`config.mk`:
```
export PLATFORM = asap7
export DESIGN_NAME = sprite_scroll_field
export DESIGN_NICKNAME = d
export VERILOG_FILES = /design/src/rtl/sprite_scroll_field.sv
export SDC_FILE = /design/constraint.sdc
export NUM_CORES = 1
export LEC_CHECK = 0
export BUFFER_PORTS_ARGS = -buffer_cell BUFx2_ASAP7_75t_R
export CAP_MARGIN = 10
export CORE_UTILIZATION = 60
export CORNER = BC
export CTS_CLUSTER_DIAMETER = 8
export DETAILED_ROUTE_END_ITERATION = 10
export GPL_ROUTABILITY_DRIVEN = 0
export PLACE_DENSITY = 0.9
export SETUP_SLACK_MARGIN = 2.0
export SYNTH_ARGS = -nofsm -noshare
export SYNTH_HDL_FRONTEND = slang
export SYNTH_SLANG_ARGS = --single-unit
```
`constraint.sdc`:
```
# times in ps, capacitances in fF
create_clock -name clk -period 1710 [get_ports clk]
set_clock_uncertainty 20 [all_clocks]
set_input_delay 342 -clock clk [delete_from_list [all_inputs] [get_ports clk]]
set_output_delay 342 -clock clk [all_outputs]
set_load 2 [all_outputs]
```
`src/rtl/sprite_scroll_field.sv`:
```
// Scrolling background-sprite manager: spawns, moves and retires NUM_SLOTS sprites
// and resolves per-pixel coverage into a registered sprite-ROM address.
module sprite_scroll_field #(
  parameter int NUM_SLOTS   = 3,
  parameter int SPRITE_W    = 52,
  parameter int SPRITE_H    = 19,
  parameter int SPAWN_X     = 692,
  parameter int Y_BASE      = 240,
  parameter int RAND_W      = 7,
  parameter int SKIP_THRESH = 10,
  parameter int MIN_GAP     = 150,
  parameter int FULL_GAP    = 50,
  parameter int SKIP_GAP    = 80,
  parameter int ADDR_W      = 11
) (
  input  logic                 clk,
  input  logic                 rst,
  input  logic                 move_tick,
  input  logic                 run,
  input  logic                 clear,
  input  logic [RAND_W-1:0]    rand_in,
  input  logic [9:0]           h_cnt,
  input  logic [9:0]           v_cnt,
  output logic                 pix_valid,
  output logic [ADDR_W-1:0]    pix_addr,
  output logic [2:0]           pix_slot,
  output logic [NUM_SLOTS-1:0] active_mask,
  output logic                 spawn_pulse
);

  localparam logic [7:0]  GAP_MIN  = 8'(MIN_GAP);
  localparam logic [7:0]  GAP_FULL = 8'(FULL_GAP);
  localparam logic [7:0]  GAP_SKIP = 8'(SKIP_GAP);
  localparam logic [10:0] X_SPAWN  = 11'(SPAWN_X);
  localparam logic [9:0]  Y_BOT    = 10'(Y_BASE);
  localparam logic [11:0] W12      = 12'(SPRITE_W);
  localparam logic [11:0] H12      = 12'(SPRITE_H);
  localparam logic [31:0] SKIP_U   = 32'(SKIP_THRESH);

  logic [NUM_SLOTS-1:0] act_q, act_d;
  logic [10:0]          x_q [NUM_SLOTS];
  logic [10:0]          x_d [NUM_SLOTS];
  logic [9:0]           y_q [NUM_SLOTS];
  logic [9:0]           y_d [NUM_SLOTS];
  logic [7:0]           gap_q, gap_d;
  logic                 spawn_q, spawn_d;

  logic                 pix_valid_q, pix_valid_d;
  logic [ADDR_W-1:0]    pix_addr_q, pix_addr_d;
  logic [2:0]           pix_slot_q, pix_slot_d;

  logic [NUM_SLOTS-1:0] free_onehot;
  logic                 all_busy;
  logic                 skip_hit;
  logic [9:0]           spawn_y;

  logic [NUM_SLOTS-1:0] hit;
  logic [11:0]          row_off [NUM_SLOTS];
  logic [11:0]          col_off [NUM_SLOTS];

  // Decisions always look at the pre-tick active flags, so a slot freed this tick stays unusable.
  assign free_onehot = ~act_q & (act_q + NUM_SLOTS'(1));
  assign all_busy    = &act_q;
  assign skip_hit    = 32'(rand_in) < SKIP_U;
  assign spawn_y     = Y_BOT - 10'(rand_in);

  always_comb begin
    act_d   = act_q;
    x_d     = x_q;
    y_d     = y_q;
    gap_d   = gap_q;
    spawn_d = 1'b0;
    if (clear) begin
      act_d = '0;
      gap_d = '0;
      for (int i = 0; i < NUM_SLOTS; i++) begin
        x_d[i] = '0;
        y_d[i] = '0;
      end
    end else if (move_tick) begin
      if (!run) begin
        gap_d = '0;
      end else begin
        for (int i = 0; i < NUM_SLOTS; i++) begin
          if (act_q[i]) begin
            if (x_q[i] == 11'd0) act_d[i] = 1'b0;
            else                 x_d[i]   = x_q[i] - 11'd1;
          end
        end
        if (gap_q != GAP_MIN) begin
          gap_d = gap_q + 8'd1;
        end else if (all_busy) begin
          gap_d = GAP_FULL;
        end else if (skip_hit) begin
          gap_d = GAP_SKIP;
        end else begin
          gap_d   = '0;
          spawn_d = 1'b1;
          for (int i = 0; i < NUM_SLOTS; i++) begin
            if (free_onehot[i]) begin
              act_d[i] = 1'b1;
              x_d[i]   = X_SPAWN;
              y_d[i]   = spawn_y;
            end
          end
        end
      end
    end
  end

  // Offsets stay relative to the unclipped origin, so left-clipped sprites still address correctly.
  always_comb begin
    for (int i = 0; i < NUM_SLOTS; i++) begin
      hit[i] = act_q[i]
            && ({2'b00, h_cnt} < {1'b0, x_q[i]})
            && ({2'b00, h_cnt} + W12 >= {1'b0, x_q[i]})
            && ({2'b00, v_cnt} < {2'b00, y_q[i]})
            && ({2'b00, v_cnt} + H12 >= {2'b00, y_q[i]});
      row_off[i] = {2'b00, v_cnt} + H12 - {2'b00, y_q[i]};
      col_off[i] = {2'b00, h_cnt} + W12 - {1'b0, x_q[i]};
    end
  end

  always_comb begin
    pix_valid_d = 1'b0;
    pix_addr_d  = '0;
    pix_slot_d  = '0;
    for (int i = NUM_SLOTS - 1; i >= 0; i--) begin
      if (hit[i]) begin
        pix_valid_d = 1'b1;
        pix_addr_d  = ADDR_W'(row_off[i] * W12 + col_off[i]);
        pix_slot_d  = 3'(i);
      end
    end
  end

  always_ff @(posedge clk) begin
    if (rst) begin
      act_q       <= '0;
      gap_q       <= '0;
      spawn_q     <= 1'b0;
      pix_valid_q <= 1'b0;
      pix_addr_q  <= '0;
      pix_slot_q  <= '0;
      for (int i = 0; i < NUM_SLOTS; i++) begin
        x_q[i] <= '0;
        y_q[i] <= '0;
      end
    end else begin
      act_q       <= act_d;
      gap_q       <= gap_d;
      spawn_q     <= spawn_d;
      pix_valid_q <= pix_valid_d;
      pix_addr_q  <= pix_addr_d;
      pix_slot_q  <= pix_slot_d;
      for (int i = 0; i < NUM_SLOTS; i++) begin
        x_q[i] <= x_d[i];
        y_q[i] <= y_d[i];
      end
    end
  end

  assign pix_valid   = pix_valid_q;
  assign pix_addr    = pix_addr_q;
  assign pix_slot    = pix_slot_q;
  assign active_mask = act_q;
  assign spawn_pulse = spawn_q;

endmodule

```
# ---- Word-level counts from Yosys, hierarchy flattened
# Index checks and enable logic that the tools add are counted.
dict set report word_totals {
  in_bits 32
  out_inout_bits 19
  ff_bits 89
  wordCells 115
}
dict set report op_classes {
  order_cmp 13
  addsub 17
  eq_ne 1
  n_reduce_logical 24
  mul 3
  muxes 37
  bitwise 7
}
# op count
set op_table {}
lappend op_table {{$mux 11} 12}
lappend op_table {{$mux 33} 3}
lappend op_table {{$ge 12x10->1} 3}
lappend op_table {{$ge 12x11->1} 3}
lappend op_table {{$mul 12x4->9 const B} 3}
lappend op_table {{$add 11x11->11} 3}
lappend op_table {{$logic_not 11->1} 3}
lappend op_table {{$lt 10x11->1} 3}
lappend op_table {{$sub 11x1->11 const B} 3}
lappend op_table {{$sub 11x11->11} 3}
lappend op_table {{$lt 10x10->1} 3}
lappend op_table {{$sub 12x10->12} 2}
lappend op_table {{$reduce_and 6->1} 3}
lappend op_table {{$mux 8} 2}
lappend op_table {{$mux 1} 14}
lappend op_table {{$mux 7} 2}
lappend op_table {{$logic_and 1x1->1} 12}
lappend op_table {{$sub 11x10->12} 1}
lappend op_table {{$add 10x5->11 const B} 1}
lappend op_table {{$add 10x6->11 const B} 1}
lappend op_table {{$mux 3} 3}
lappend op_table {{$sub 8x7->9 const A} 1}
lappend op_table {{$add 8x1->8 const B} 1}
lappend op_table {{$ne 8x8->1 const B} 1}
lappend op_table {{other kinds (11)} 16}

# ---- Logic depth before layout (Yosys ltp)
# Gate-level depths: netlist (run 1).
dict set report depth {
  word_depth 8
  mapped_depth 28
  depth_no_buf 26
}

# ---- Worst setup path before layout (run 1)
# OpenSTA, ideal clock, no wires.
dict set report synth_timing {
  path_kind {input to register}
  start {in v_cnt[0]}
  end {reg pix_addr_q[9] (netlist: pix_addr[9])}
  n_path_buf 2
  arrival_time_ps 981.1
  setup_time_ps 15.2
  cell_stages 25
  t_required_ps 1674.8
  setup_slack_ps 693.7
  path_cell_list {BUFx6f > BUFx2 > XOR2x2 > FAx1 > INVx1 > FAx1 > FAx1 > FAx1 > INVx1 > FAx1 > XOR2x2 > XNOR2x2 > FAx1 > FAx1 > FAx1 > INVx1 > FAx1 > XOR2x2 > XNOR2x2 > XNOR2x2 > XNOR2x2 > XNOR2x2 > XNOR2x2 > OAI21x1 > OA211x2}
}
dict set report synth_between {
  elab_chain_len 7
  elab_cells_between_ends 25
  cone_classes {add/sub (7); mul (3); order compare (6); mux (3); reduce/logical (6)}
}
# element line
set synth_rtl {}
lappend synth_rtl {{start: declaration} 23} ;# input logic [9:0] v_cnt,
lappend synth_rtl {{$add 10x5->11} {118, 119}}
lappend synth_rtl {{$sub 11x10->12} 119} ;# row_off[i] = {2'b00, v_cnt} + H12 - {2'b00, y_q[i]};
lappend synth_rtl {{$mul 12x4->9} 131} ;# pix_addr_d = ADDR_W'(row_off[i] * W12 + col_off[i]);
lappend synth_rtl {{$add 11x11->11} 131}
lappend synth_rtl {{$mux 11 (2 in a row)} 129} ;# if (hit[i]) begin
lappend synth_rtl {{$mux 11 *} 129}
lappend synth_rtl {{end signal: assignment} 154} ;# pix_addr_q <= pix_addr_d;
lappend synth_rtl {{end: declaration} 49} ;# logic [ADDR_W-1:0] pix_addr_q, pix_addr_d;
# Mark *: on every way between the ends. The rest lies on a longest branch, timed or not.
# A chain may end at the register's enable or synchronous reset.

# ---- Worst setup path in the final report (run 1)
# Ends and elaborated chain as after synthesis.

==> results of run 1 <==
final timing paths:
check | to
worst max register to register | pix_addr[9]
worst min register to register | gap_q[7]
worst min-delay path | gap_q[7]
worst max-delay path | pix_addr[9]
worst max-delay path: cells and delay by family:
kind            cells  cell delay, ps
xor+xnor            9             260
buf+inv             3              56
compound gates      2              31
fa+ha+maj           9             379
metrics by stage:
stage                     instances  hold WS (ps)  utilization  worst slack (ps)
after floorplan                1030          29.1            -               694
after global placement         1115          30.1        0.614               618
after detailed placement       1115          30.2        0.614               604
after CTS                      1131          30.6        0.627               660
after global routing           1131          32.1        0.627               636
final                          1131          30.8        0.627               659
power by group through the flow:
| stage | Combinational (uW) | Clock (uW) | Sequential [uW] |
|---|---|---|---|
| final | 164 | 60.8 | 72.1 |
| after global routing | 170 | 62.5 | 72.1 |
| after CTS | 164 | 60.9 | 72.1 |
| after detailed placement | 164 | 0 | 75.0 |
| after global placement | 161 | 0 | 75.0 |
| after floorplan | 153 | 0 | 74.9 |
layout make-up:
| cell class | count | area (um2) |
|---|---|---|
| multi-input combinational | 721 | 89.3 |
| clock inverter | 4 | 0.816 |
| inverter | 156 | 6.82 |
| fill | 1009 | 76.9 |
| clock buffer | 12 | 1.91 |
| tap | 106 | 3.09 |
| tie | 2 | 0.0875 |
| timing repair buffer | 48 | 3.50 |
| sequential | 82 | 23.9 |
routing by layer:
layer  vias up  GRT usage  wire length [um]
M1        3293          -                 -
M2        4840      0.263               832
M3         715      0.242              1300
M4          69     0.0247               311
M5           0     0.0208                59
M6           0          0                 0
M7           -          0                 0
cells by family (layout without fill, tap and decap cells):
family / Yosys count / after routing
DFF: 82 / 82
xor gates and xnor gates: 113 / 113
adders and majority gates: 95 / 95
AOI/OAI and AO/OA: 232 / 232
buffers and inverters: 225 / 220
other: 1 / 2
and+or+nand+nor: 281 / 281
registers in the layout, summed over array words and instances (netlist names):
name         cells
active_mask      3
gap_q            8
pix_addr        10
pix_slot         2
pix_valid        1
spawn_pulse      1
x_q             33
y_q             24
cell usage in the layout, fill, tap and decap left out, drive strengths merged, types with 13 or more instances in the layout:
cell	count
AND3	40
NAND2	45
OR2	26
FA	70
OA21	51
DFFHQN	82
XOR2	30
OA211	50
AND4	29
AOI21	13
BUF	60
NOR2	41
OAI21	19
INV	158
OR3	30
XNOR2	83
AND2	47
AO21	37
MAJ	25
cell usage after synthesis (all sizes together):
library cell	count	area share
AND2	47	0.033
AND3	40	0.028
AND4	29	0.024
AND5	6	0.0070
AO21	37	0.026
AO211	3	0.0056
AO22	12	0.013
AO221	9	0.010
AO222	3	0.0042
AO32	6	0.0056
AOI21	13	0.012
AOI211	4	0.0056
AOI22	2	0.0023
AOI221	2	0.0032
BUF	69	0.046
DFFHQN	82	0.19
FA	70	0.11
INV	156	0.054
MAJ	25	0.026
NAND2	45	0.032
NAND3	1	0.0013
NOR2	41	0.029
NOR3	1	0.0013
OA21	51	0.041
OA211	50	0.046
OA22	9	0.010
OA221	4	0.0074
OA222	3	0.0042
OAI21	19	0.018
OAI22	5	0.0058
OR2	26	0.018
OR3	30	0.021
OR4	11	0.0089
OR5	4	0.0037
TIELO	1	0.00035
XNOR2	83	0.11
XOR2	30	0.038
==> results.sh, run 1 <==
export IMPL_status="completed"
export IMPL_clk_latency_ps=52
export IMPL_r2r_slack_ps=948
export IMPL_hold_depth=2
export IMPL_final_area_um2=129
export IMPL_worst_path_largest_cell_delay_ps=121
export IMPL_first_pass_iters=4
export IMPL_final_layout_size_suffix_gt1_frac=0.393
export IMPL_vias=8917
export IMPL_period_share=0.615
export IMPL_synth_compound_area_share=0.220
export IMPL_synth_cell_types=46
export IMPL_ys_warnings_count=1
export IMPL_grt_pass1_vias=8082
export IMPL_crit_path_end_kind="flop"
export IMPL_diodes=0
export IMPL_syn_area_um2=126
export IMPL_cts_buffers=9
export IMPL_synth_comb_area_leader="compound AO/OA/AOI/OAI gates"
export IMPL_vias_per_cell=7.88
export IMPL_dpl_hpwl_um=2010
export IMPL_initial_core_util=0.610
export IMPL_drc=0
export IMPL_switchingPower_uw=105
export IMPL_htree_levels=3
export IMPL_postPlaceCellArea_um2=127
export IMPL_synth_seq_cells=82
export IMPL_synthAdderAreaFrac=0.140
export IMPL_critPathRequiredTime_ps=1732
export IMPL_rsz0062_at_grt="false"
export IMPL_synth_xor_area_frac=0.144
export IMPL_critPathMaxFanout=18
export IMPL_cts_hold_buf=0
export IMPL_final_setup_tns_ps=0
export IMPL_swShare=0.353
export IMPL_hold_viol=0
export IMPL_ir_worst_vdd_mv=0.827
export IMPL_worst_slew_margin_rel=0.282
export IMPL_grt_usage=0.114
export IMPL_io_buffers=48
export IMPL_synth_simple_gate_area_frac=0.206
export IMPL_power_density_nw_per_um2=2290
export IMPL_syn_area_per_cell_um2=0.122
export IMPL_reg2regPathDepth=22
export IMPL_final_min_clock_period_ps=1051
export IMPL_die_area_um2=272
export IMPL_drv_slew=0
export IMPL_hp_class="reg -> reg"
export IMPL_overflow=0
export IMPL_worstMarginPinSlew_ps=230
export IMPL_pwr_share_seq=0.243
export IMPL_syn_instance_count=1029
export IMPL_die_h_um=16.5
export IMPL_rows=53
export IMPL_setup_violations=0
export IMPL_drt_iter0_drc=300
export IMPL_synth_seq_area_share=0.190
export IMPL_start_kind="input port"
export IMPL_cts_root_buf="BUFx4"
export IMPL_syn_to_final_growth_pct=2.87
export IMPL_power_leakage_uw=0.0906
export IMPL_clkPwrFrac=0.205
export IMPL_crit_type="in -> reg"
export IMPL_final_antenna_net_count=0
export IMPL_cts_sinks=82
export IMPL_critPathMostFrequentCell="FAx1"
export IMPL_p_int_uw=192
export IMPL_cap_violations=0
export IMPL_cp_startpoint="v_cnt[0]"
export IMPL_die_x_um=16.5
export IMPL_hp_start="gap_q[7]"
export IMPL_cts_tree="done"
export IMPL_clk_pin_slew_ps=22
export IMPL_routed_wl_um=2500
export IMPL_grt_pass1_wl_um=3960
export IMPL_power_uw=297
export IMPL_routedWlPerCell_um=2.21
export IMPL_clockBufferDepth=2
export IMPL_cp_arrival_ps=1073
export IMPL_cp_cell_sequence="BUFx2 -> XOR2x2 -> FAx1 -> INVx1 -> FAx1 -> FAx1 -> FAx1 -> XOR2x2 -> XNOR2x2 -> FAx1 -> FAx1 -> MAJx2 -> FAx1 -> INVx1 -> FAx1 -> XOR2x2 -> XNOR2x2 -> XNOR2x2 -> XNOR2x2 -> XNOR2x2 -> XNOR2x2 -> OAI21x1 -> OA211x2"
export IMPL_pwr_share_comb=0.552
export IMPL_nets=1122
export IMPL_cts_resized=0
export IMPL_core_um2=206
export IMPL_grt_max_degree=55
export IMPL_r2r_start="y_q[10]"
export IMPL_max_freq_mhz=952
export IMPL_cp_slowest_cell="FAx1"
export IMPL_post_cts_setup_buffers=0
export IMPL_io_pins=51
(Power assumes the default switching activity.)
==> run 2, diff against run 1 <==
ABC_AREA = 1   (was default)
CORE_UTILIZATION = 57   (was 60)
clock period = 900 ps   (was 1710 ps; I/O delays follow)
==> run 2 against run 1 <==
Net effect: synthesized area is 3.5% higher; register-to-register slack worse by 740 ps; die area is 7.9% higher; hold slack worse by 8.2 ps; synthesized cell count is 9.6% higher; largest power group unchanged.
==> results.sh, run 2 <==
export IMPL_syn_area_per_cell_um2=0.115
export IMPL_clk_latency_ps=51
export IMPL_crit_type="in -> reg"
export IMPL_drv_slew=0
export IMPL_rsz0062_at_grt="false"
export IMPL_first_pass_iters=4
export IMPL_ys_warnings_count=1
export IMPL_io_pins=51
export IMPL_synth_seq_area_share=0.184
export IMPL_cts_buffers=9
export IMPL_status="completed"
export IMPL_nets=1254
export IMPL_grt_pass1_wl_um=4350
export IMPL_pwr_share_seq=0.228
export IMPL_final_min_clock_period_ps=814
export IMPL_setup_violations=0
export IMPL_core_um2=224
export IMPL_drc=0
export IMPL_syn_to_final_growth_pct=5.02
export IMPL_p_int_uw=382
export IMPL_final_setup_tns_ps=0
export IMPL_cts_resized=0
export IMPL_die_area_um2=293
export IMPL_clk_pin_slew_ps=19
export IMPL_synth_async_reset_ratio=0
export IMPL_cts_tree="done"
export IMPL_period_share=0.905
export IMPL_clkPwrFrac=0.219
export IMPL_rows=55
export IMPL_final_cell_mix="INVx1 (229), XOR2x2 (90), NAND2x1 (85), AOI21x1 (85), DFFHQNx1 (82)"
export IMPL_routed_wl_um=2690
export IMPL_holdWs_ps=22.6
export IMPL_final_common_cell="INVx1"
export IMPL_vias=9353
export IMPL_syn_instance_count=1128
export IMPL_cp_arrival_ps=833
export IMPL_pwr_share_comb=0.553
export IMPL_switchingPower_uw=217
export IMPL_critPathMaxFanout=11
export IMPL_grt_usage=0.113
export IMPL_worst_slew_margin_rel=0.482
export IMPL_routedWlPerCell_um=2.12
export IMPL_initial_core_util=0.582
export IMPL_final_area_um2=137
export IMPL_critPathRequiredTime_ps=919
export IMPL_cap_violations=0
export IMPL_clockBufferDepth=2
export IMPL_overflow=0
export IMPL_synth_most_common_cell="INVx1"
export IMPL_largest_reg_flops=33
export IMPL_swShare=0.362
export IMPL_cts_root_buf="BUFx4"
export IMPL_dpl_hpwl_um=2230
export IMPL_synth_cell_types=39
export IMPL_diodes=0
export IMPL_cts_sinks=82
export IMPL_hp_class="reg -> reg"
export IMPL_cts_hold_buf=0
export IMPL_largest_register="x_q"
export IMPL_netlist_area_leader_share=0.184
export IMPL_power_uw=599
export IMPL_synth_seq_cells=82
export IMPL_yosys_most_used_dff="DFFHQNx1"
export IMPL_start_kind="input port"
export IMPL_die_x_um=17.1
export IMPL_crit_path_end_kind="flop"
export IMPL_final_antenna_net_count=0
export IMPL_synthTopCellsByArea="DFFHQNx1 (18%), XOR2x2 (11%), FAx1 (11%)"
export IMPL_postPlaceCellArea_um2=134
export IMPL_htree_levels=3
export IMPL_grt_max_degree=46
export IMPL_post_cts_setup_buffers=0
export IMPL_synth_area_leader_cell="DFFHQNx1"
export IMPL_power_density_nw_per_um2=4380
export IMPL_synth_commonest_cells="INVx1 (229), XOR2x2 (90), AOI21x1 (85), NAND2x1 (85), DFFHQNx1 (82)"
export IMPL_hold_viol=0
export IMPL_drt_iter0_drc=243
export IMPL_syn_area_um2=130
export IMPL_power_leakage_uw=0.0940
export IMPL_grt_pass1_vias=8735
export IMPL_r2r_slack_ps=209
export IMPL_vias_per_cell=7.38
export IMPL_max_freq_mhz=1230
export IMPL_die_h_um=17.1
export IMPL_ir_worst_vdd_mv=1.81
export IMPL_final_layout_size_suffix_gt1_frac=0.276
export IMPL_io_buffers=48
export IMPL_worstMarginPinSlew_ps=166
## run 2: cell count changes after synthesis, sizes merged, moves of 24 or more
cell	change
XNOR2	-72
OR3	-30
OA211	-35
OAI21	+25
NAND2	+43
AOI21	+72
INV	+76
BUF	-30
XOR2	+61
AND4	-24
NOR2	+39
## run 2: final timing paths
check / end / cells past startpoint / from
worst max-delay path: pix_addr[9] / 20 / v_cnt[0]
worst min-delay path: y_q[5] / 1 / y_q[5]
worst max register to register: pix_addr[9] / 19 / y_q[1]
worst min register to register: y_q[5] / 1 / y_q[5]
## run 2: per-stage QoR
stage,worst slack (ps),util,cells
final,85.8,0.611,1267
after global routing,66.9,0.611,1267
after CTS,91.4,0.611,1267
after detailed placement,36.6,0.599,1251
after global placement,50.1,0.599,1251
after floorplan,81.7,-,1129
## run 2: metal layers
metal / GRT usage / wire length (um) / vias to the layer above / share of wire
M1: - / - / 3483 / -
M2: 0.260 / 909 / 5147 / 0.34
M3: 0.241 / 1400 / 652 / 0.52
M4: 0.0240 / 310 / 67 / 0.12
M5: 0.0232 / 62 / 4 / 0.023
M6: 0 / 7 / 0 / 0.0026
M7: 0 / 0 / - / 0
## run 2: worst max-delay path, stage by stage
cell and delay (ps):
BUFx2 26, XOR2x2 39, FAx1 31, FAx1 97, INVx1 37, XOR2x2 37
OA21x2 20, XOR2x2 27, FAx1 48, FAx1 64, MAJx2 34, FAx1 22
FAx1 23, XOR2x2 30, XOR2x2 24, XOR2x2 24, XOR2x2 24, XOR2x2 24
NAND2x1 8, AOI21x1 11
## run 2: kinds of logic after synthesis
| kind of cell | after synthesis | synth area share |
|---|---|---|
| xor+xnor | 102 | 0.126 |
| buf+inv | 271 | 0.103 |
| simple gates | 294 | 0.211 |
| compound gates | 296 | 0.255 |
| flops | 82 | 0.184 |
| other cells | 1 | 0.000336 |
| fa+ha+maj | 82 | 0.122 |
## run 2: area by class of cell
class	count	area, um2
inverter	232	10.2
clock buffer	16	2.68
multi-input combinational	774	92.9
fill	1074	87.0
timing repair buffer	51	3.76
sequential	82	23.9
tap	110	3.21
tie	2	0.0875
## run 2: power groups by stage
stage	Sequential [uW]	Combinational [uW]	Clock, uW
3_5_place_dp	142	330	0
5_1_grt	137	344	136
6_report	137	331	131
4_1_cts	137	330	131
3_3_place_gp	142	323	0
2_1_floorplan	142	304	0
==> run 3, diff against run 2 <==
CORE_MARGIN = 2   (was default)
CORE_UTILIZATION = 60   (was 57)
clock period = 820 ps   (was 900 ps; I/O delays follow)
==> run 3 against run 2 <==
Net effect: cell area down 0.16%; utilization increased by 4.1 points; register-to-register slack lost 56 ps; worst setup slack lost 41 ps; routed wire length up 0.63%; combinational power is 9.1% higher; total power rose by 6.6%; hold slack improved by 0.057 ps; final cell count about the same; largest cell class unchanged; largest power group unchanged.
==> results.sh, run 3 (synthesized netlist as in run 2, its figures left out) <==
export IMPL_status="completed"
export IMPL_power_density_nw_per_um2=4680
export IMPL_cts_hold_buf=0
export IMPL_r2r_start="y_q[20]"
export IMPL_cp_startpoint="v_cnt[0]"
export IMPL_critPathTopFamily="adder cells"
export IMPL_grt_usage=0.0941
export IMPL_final_layout_size_suffix_gt1_frac=0.278
export IMPL_cap_violations=0
export IMPL_die_area_um2=351
export IMPL_post_cts_setup_buffers=0
export IMPL_routedWlPerCell_um=2.14
export IMPL_cp_arrival_ps=796
export IMPL_largest_reg_flops=33
export IMPL_first_pass_iters=4
export IMPL_overflow=0
export IMPL_grt_pass1_wl_um=4280
export IMPL_final_common_cell="INVx1"
export IMPL_nets=1257
export IMPL_power_uw=639
export IMPL_cp_cell_sequence="BUFx2 -> NOR2x1 -> NAND2x1 -> NAND2x1 -> INVx1 -> FAx1 -> INVx1 -> FAx1 -> INVx1 -> XOR2x2 -> AND3x1 -> FAx1 -> INVx1 -> FAx1 -> FAx1 -> FAx1 -> FAx1 -> XNOR2x2 -> XOR2x2 -> XOR2x2 -> XOR2x2 -> OAI21x1 -> AOI21x1"
export IMPL_fillers=1032
export IMPL_critPathRequiredTime_ps=840
export IMPL_cp_depth=23
export IMPL_setup_violations=0
export IMPL_grt_pass1_vias=8710
export IMPL_reg2regPathDepth=21
export IMPL_vias=9361
export IMPL_drv_slew=0
export IMPL_io_buffers=48
export IMPL_largest_register="x_q"
export IMPL_final_cell_mix="INVx1 (229), XOR2x2 (90), NAND2x1 (85), AOI21x1 (85), DFFHQNx1 (82)"
export IMPL_drt_iter0_drc=245
export IMPL_hold_viol=0
export IMPL_core_um2=209
export IMPL_vias_per_cell=7.39
export IMPL_critPathMostFrequentCell="FAx1"
export IMPL_period_share=0.946
export IMPL_initial_core_util=0.622
export IMPL_rsz0062_at_grt="false"
export IMPL_cts_buffers=9
export IMPL_htree_levels=3
export IMPL_clockBufferDepth=2
export IMPL_start_kind="input port"
export IMPL_clk_latency_ps=51
export IMPL_crit_type="in -> reg"
export IMPL_hp_class="reg -> reg"
export IMPL_setup_worst_path_end="pix_addr[9]"
export IMPL_path_buf_inv=5
export IMPL_die_h_um=18.7
export IMPL_cts_sinks=82
export IMPL_syn_to_final_growth_pct=4.85
export IMPL_fin_ws_ps=44.4
export IMPL_worst_path_largest_cell_delay_ps=83
export IMPL_worstMarginPinSlew_ps=162
export IMPL_cts_root_buf="BUFx4"
export IMPL_crit_path_end_kind="flop"
export IMPL_die_x_um=18.7
export IMPL_cts_resized=0
export IMPL_routed_wl_um=2700
export IMPL_drc=0
export IMPL_r2r_slack_ps=153
export IMPL_cp_slowest_cell="FAx1"
export IMPL_final_min_clock_period_ps=776
export IMPL_pre_cts_ws_ps=-4.58
export IMPL_max_freq_mhz=1290
export IMPL_power_leakage_uw=0.0938
export IMPL_ir_worst_vdd_mv=2.03
export IMPL_worst_slew_margin_rel=0.495
export IMPL_grt_max_degree=46
export IMPL_r2r_end="pix_addr[9]"
export IMPL_rows=53
export IMPL_final_antenna_net_count=0
export IMPL_cts_tree="done"
export IMPL_diodes=0
export IMPL_dpl_hpwl_um=2280
export IMPL_clk_pin_slew_ps=22
export IMPL_io_pins=51
export IMPL_critPathMaxFanout=11
-- run 3: cell types whose count changed in the layout (fill, tap and decap cells not counted) --
cell    previous run  this run
BUFx12             3         0
BUFx3              3         6
INVx6              0         3
BUFx4f             1         0
INVx5              0         1
-- run 3: final cells by class --
cell class,count,area [um2],share of cell area
Clock buffer,12,1.87,0.0137
Multi-Input combinational cell,774,92.9,0.681
Tie cell,2,0.0875,0.000641
Tap cell,106,3.09,0.0226
Timing Repair Buffer,54,4.02,0.0295
Inverter,232,10.2,0.0746
Clock inverter,4,0.452,0.00331
Sequential cell,82,23.9,0.175
-- run 3: worst min path at each step --
stage	start	endpoint	slack, ps	depth (start not counted)
floorplan	y_q[5]	y_q[5]	20	1
global placement	y_q[5]	y_q[5]	21	1
detailed placement	y_q[5]	y_q[5]	22	1
CTS	y_q[5]	y_q[5]	22	1
global route	y_q[5]	y_q[5]	24	1
finish	y_q[5]	y_q[5]	23	1
-- run 3: where the power goes --
group	internal (uW)	total [uW]	switching, uW	leakage, uW
clock network	64.6	128	63.2	0.00202
registers	150	150	0.299	0.0135
logic	182	361	179	0.0782
-- run 3: stage by stage --
step	hold WS [ps]	cells	cell area (um2)	setup TNS, ps	utilization
6_report	22.6	1266	137	0	0.652
5_1_grt	23.6	1266	137	0	0.652
4_1_cts	22.1	1266	137	0	0.652
3_5_place_dp	21.8	1250	134	-4.58	0.641
3_3_place_gp	21.4	1250	134	0	0.641
2_1_floorplan	19.7	1129	130	0	-
-- run 3: layer usage --
layer | vias up | global-route usage | wire length [um]
M7 | - | 0 | 0
M6 | 0 | 0 | 0
M5 | 0 | 0.0242 | 89
M4 | 69 | 0.0219 | 345
M3 | 660 | 0.195 | 1350
M2 | 5137 | 0.214 | 921
M1 | 3495 | - | -
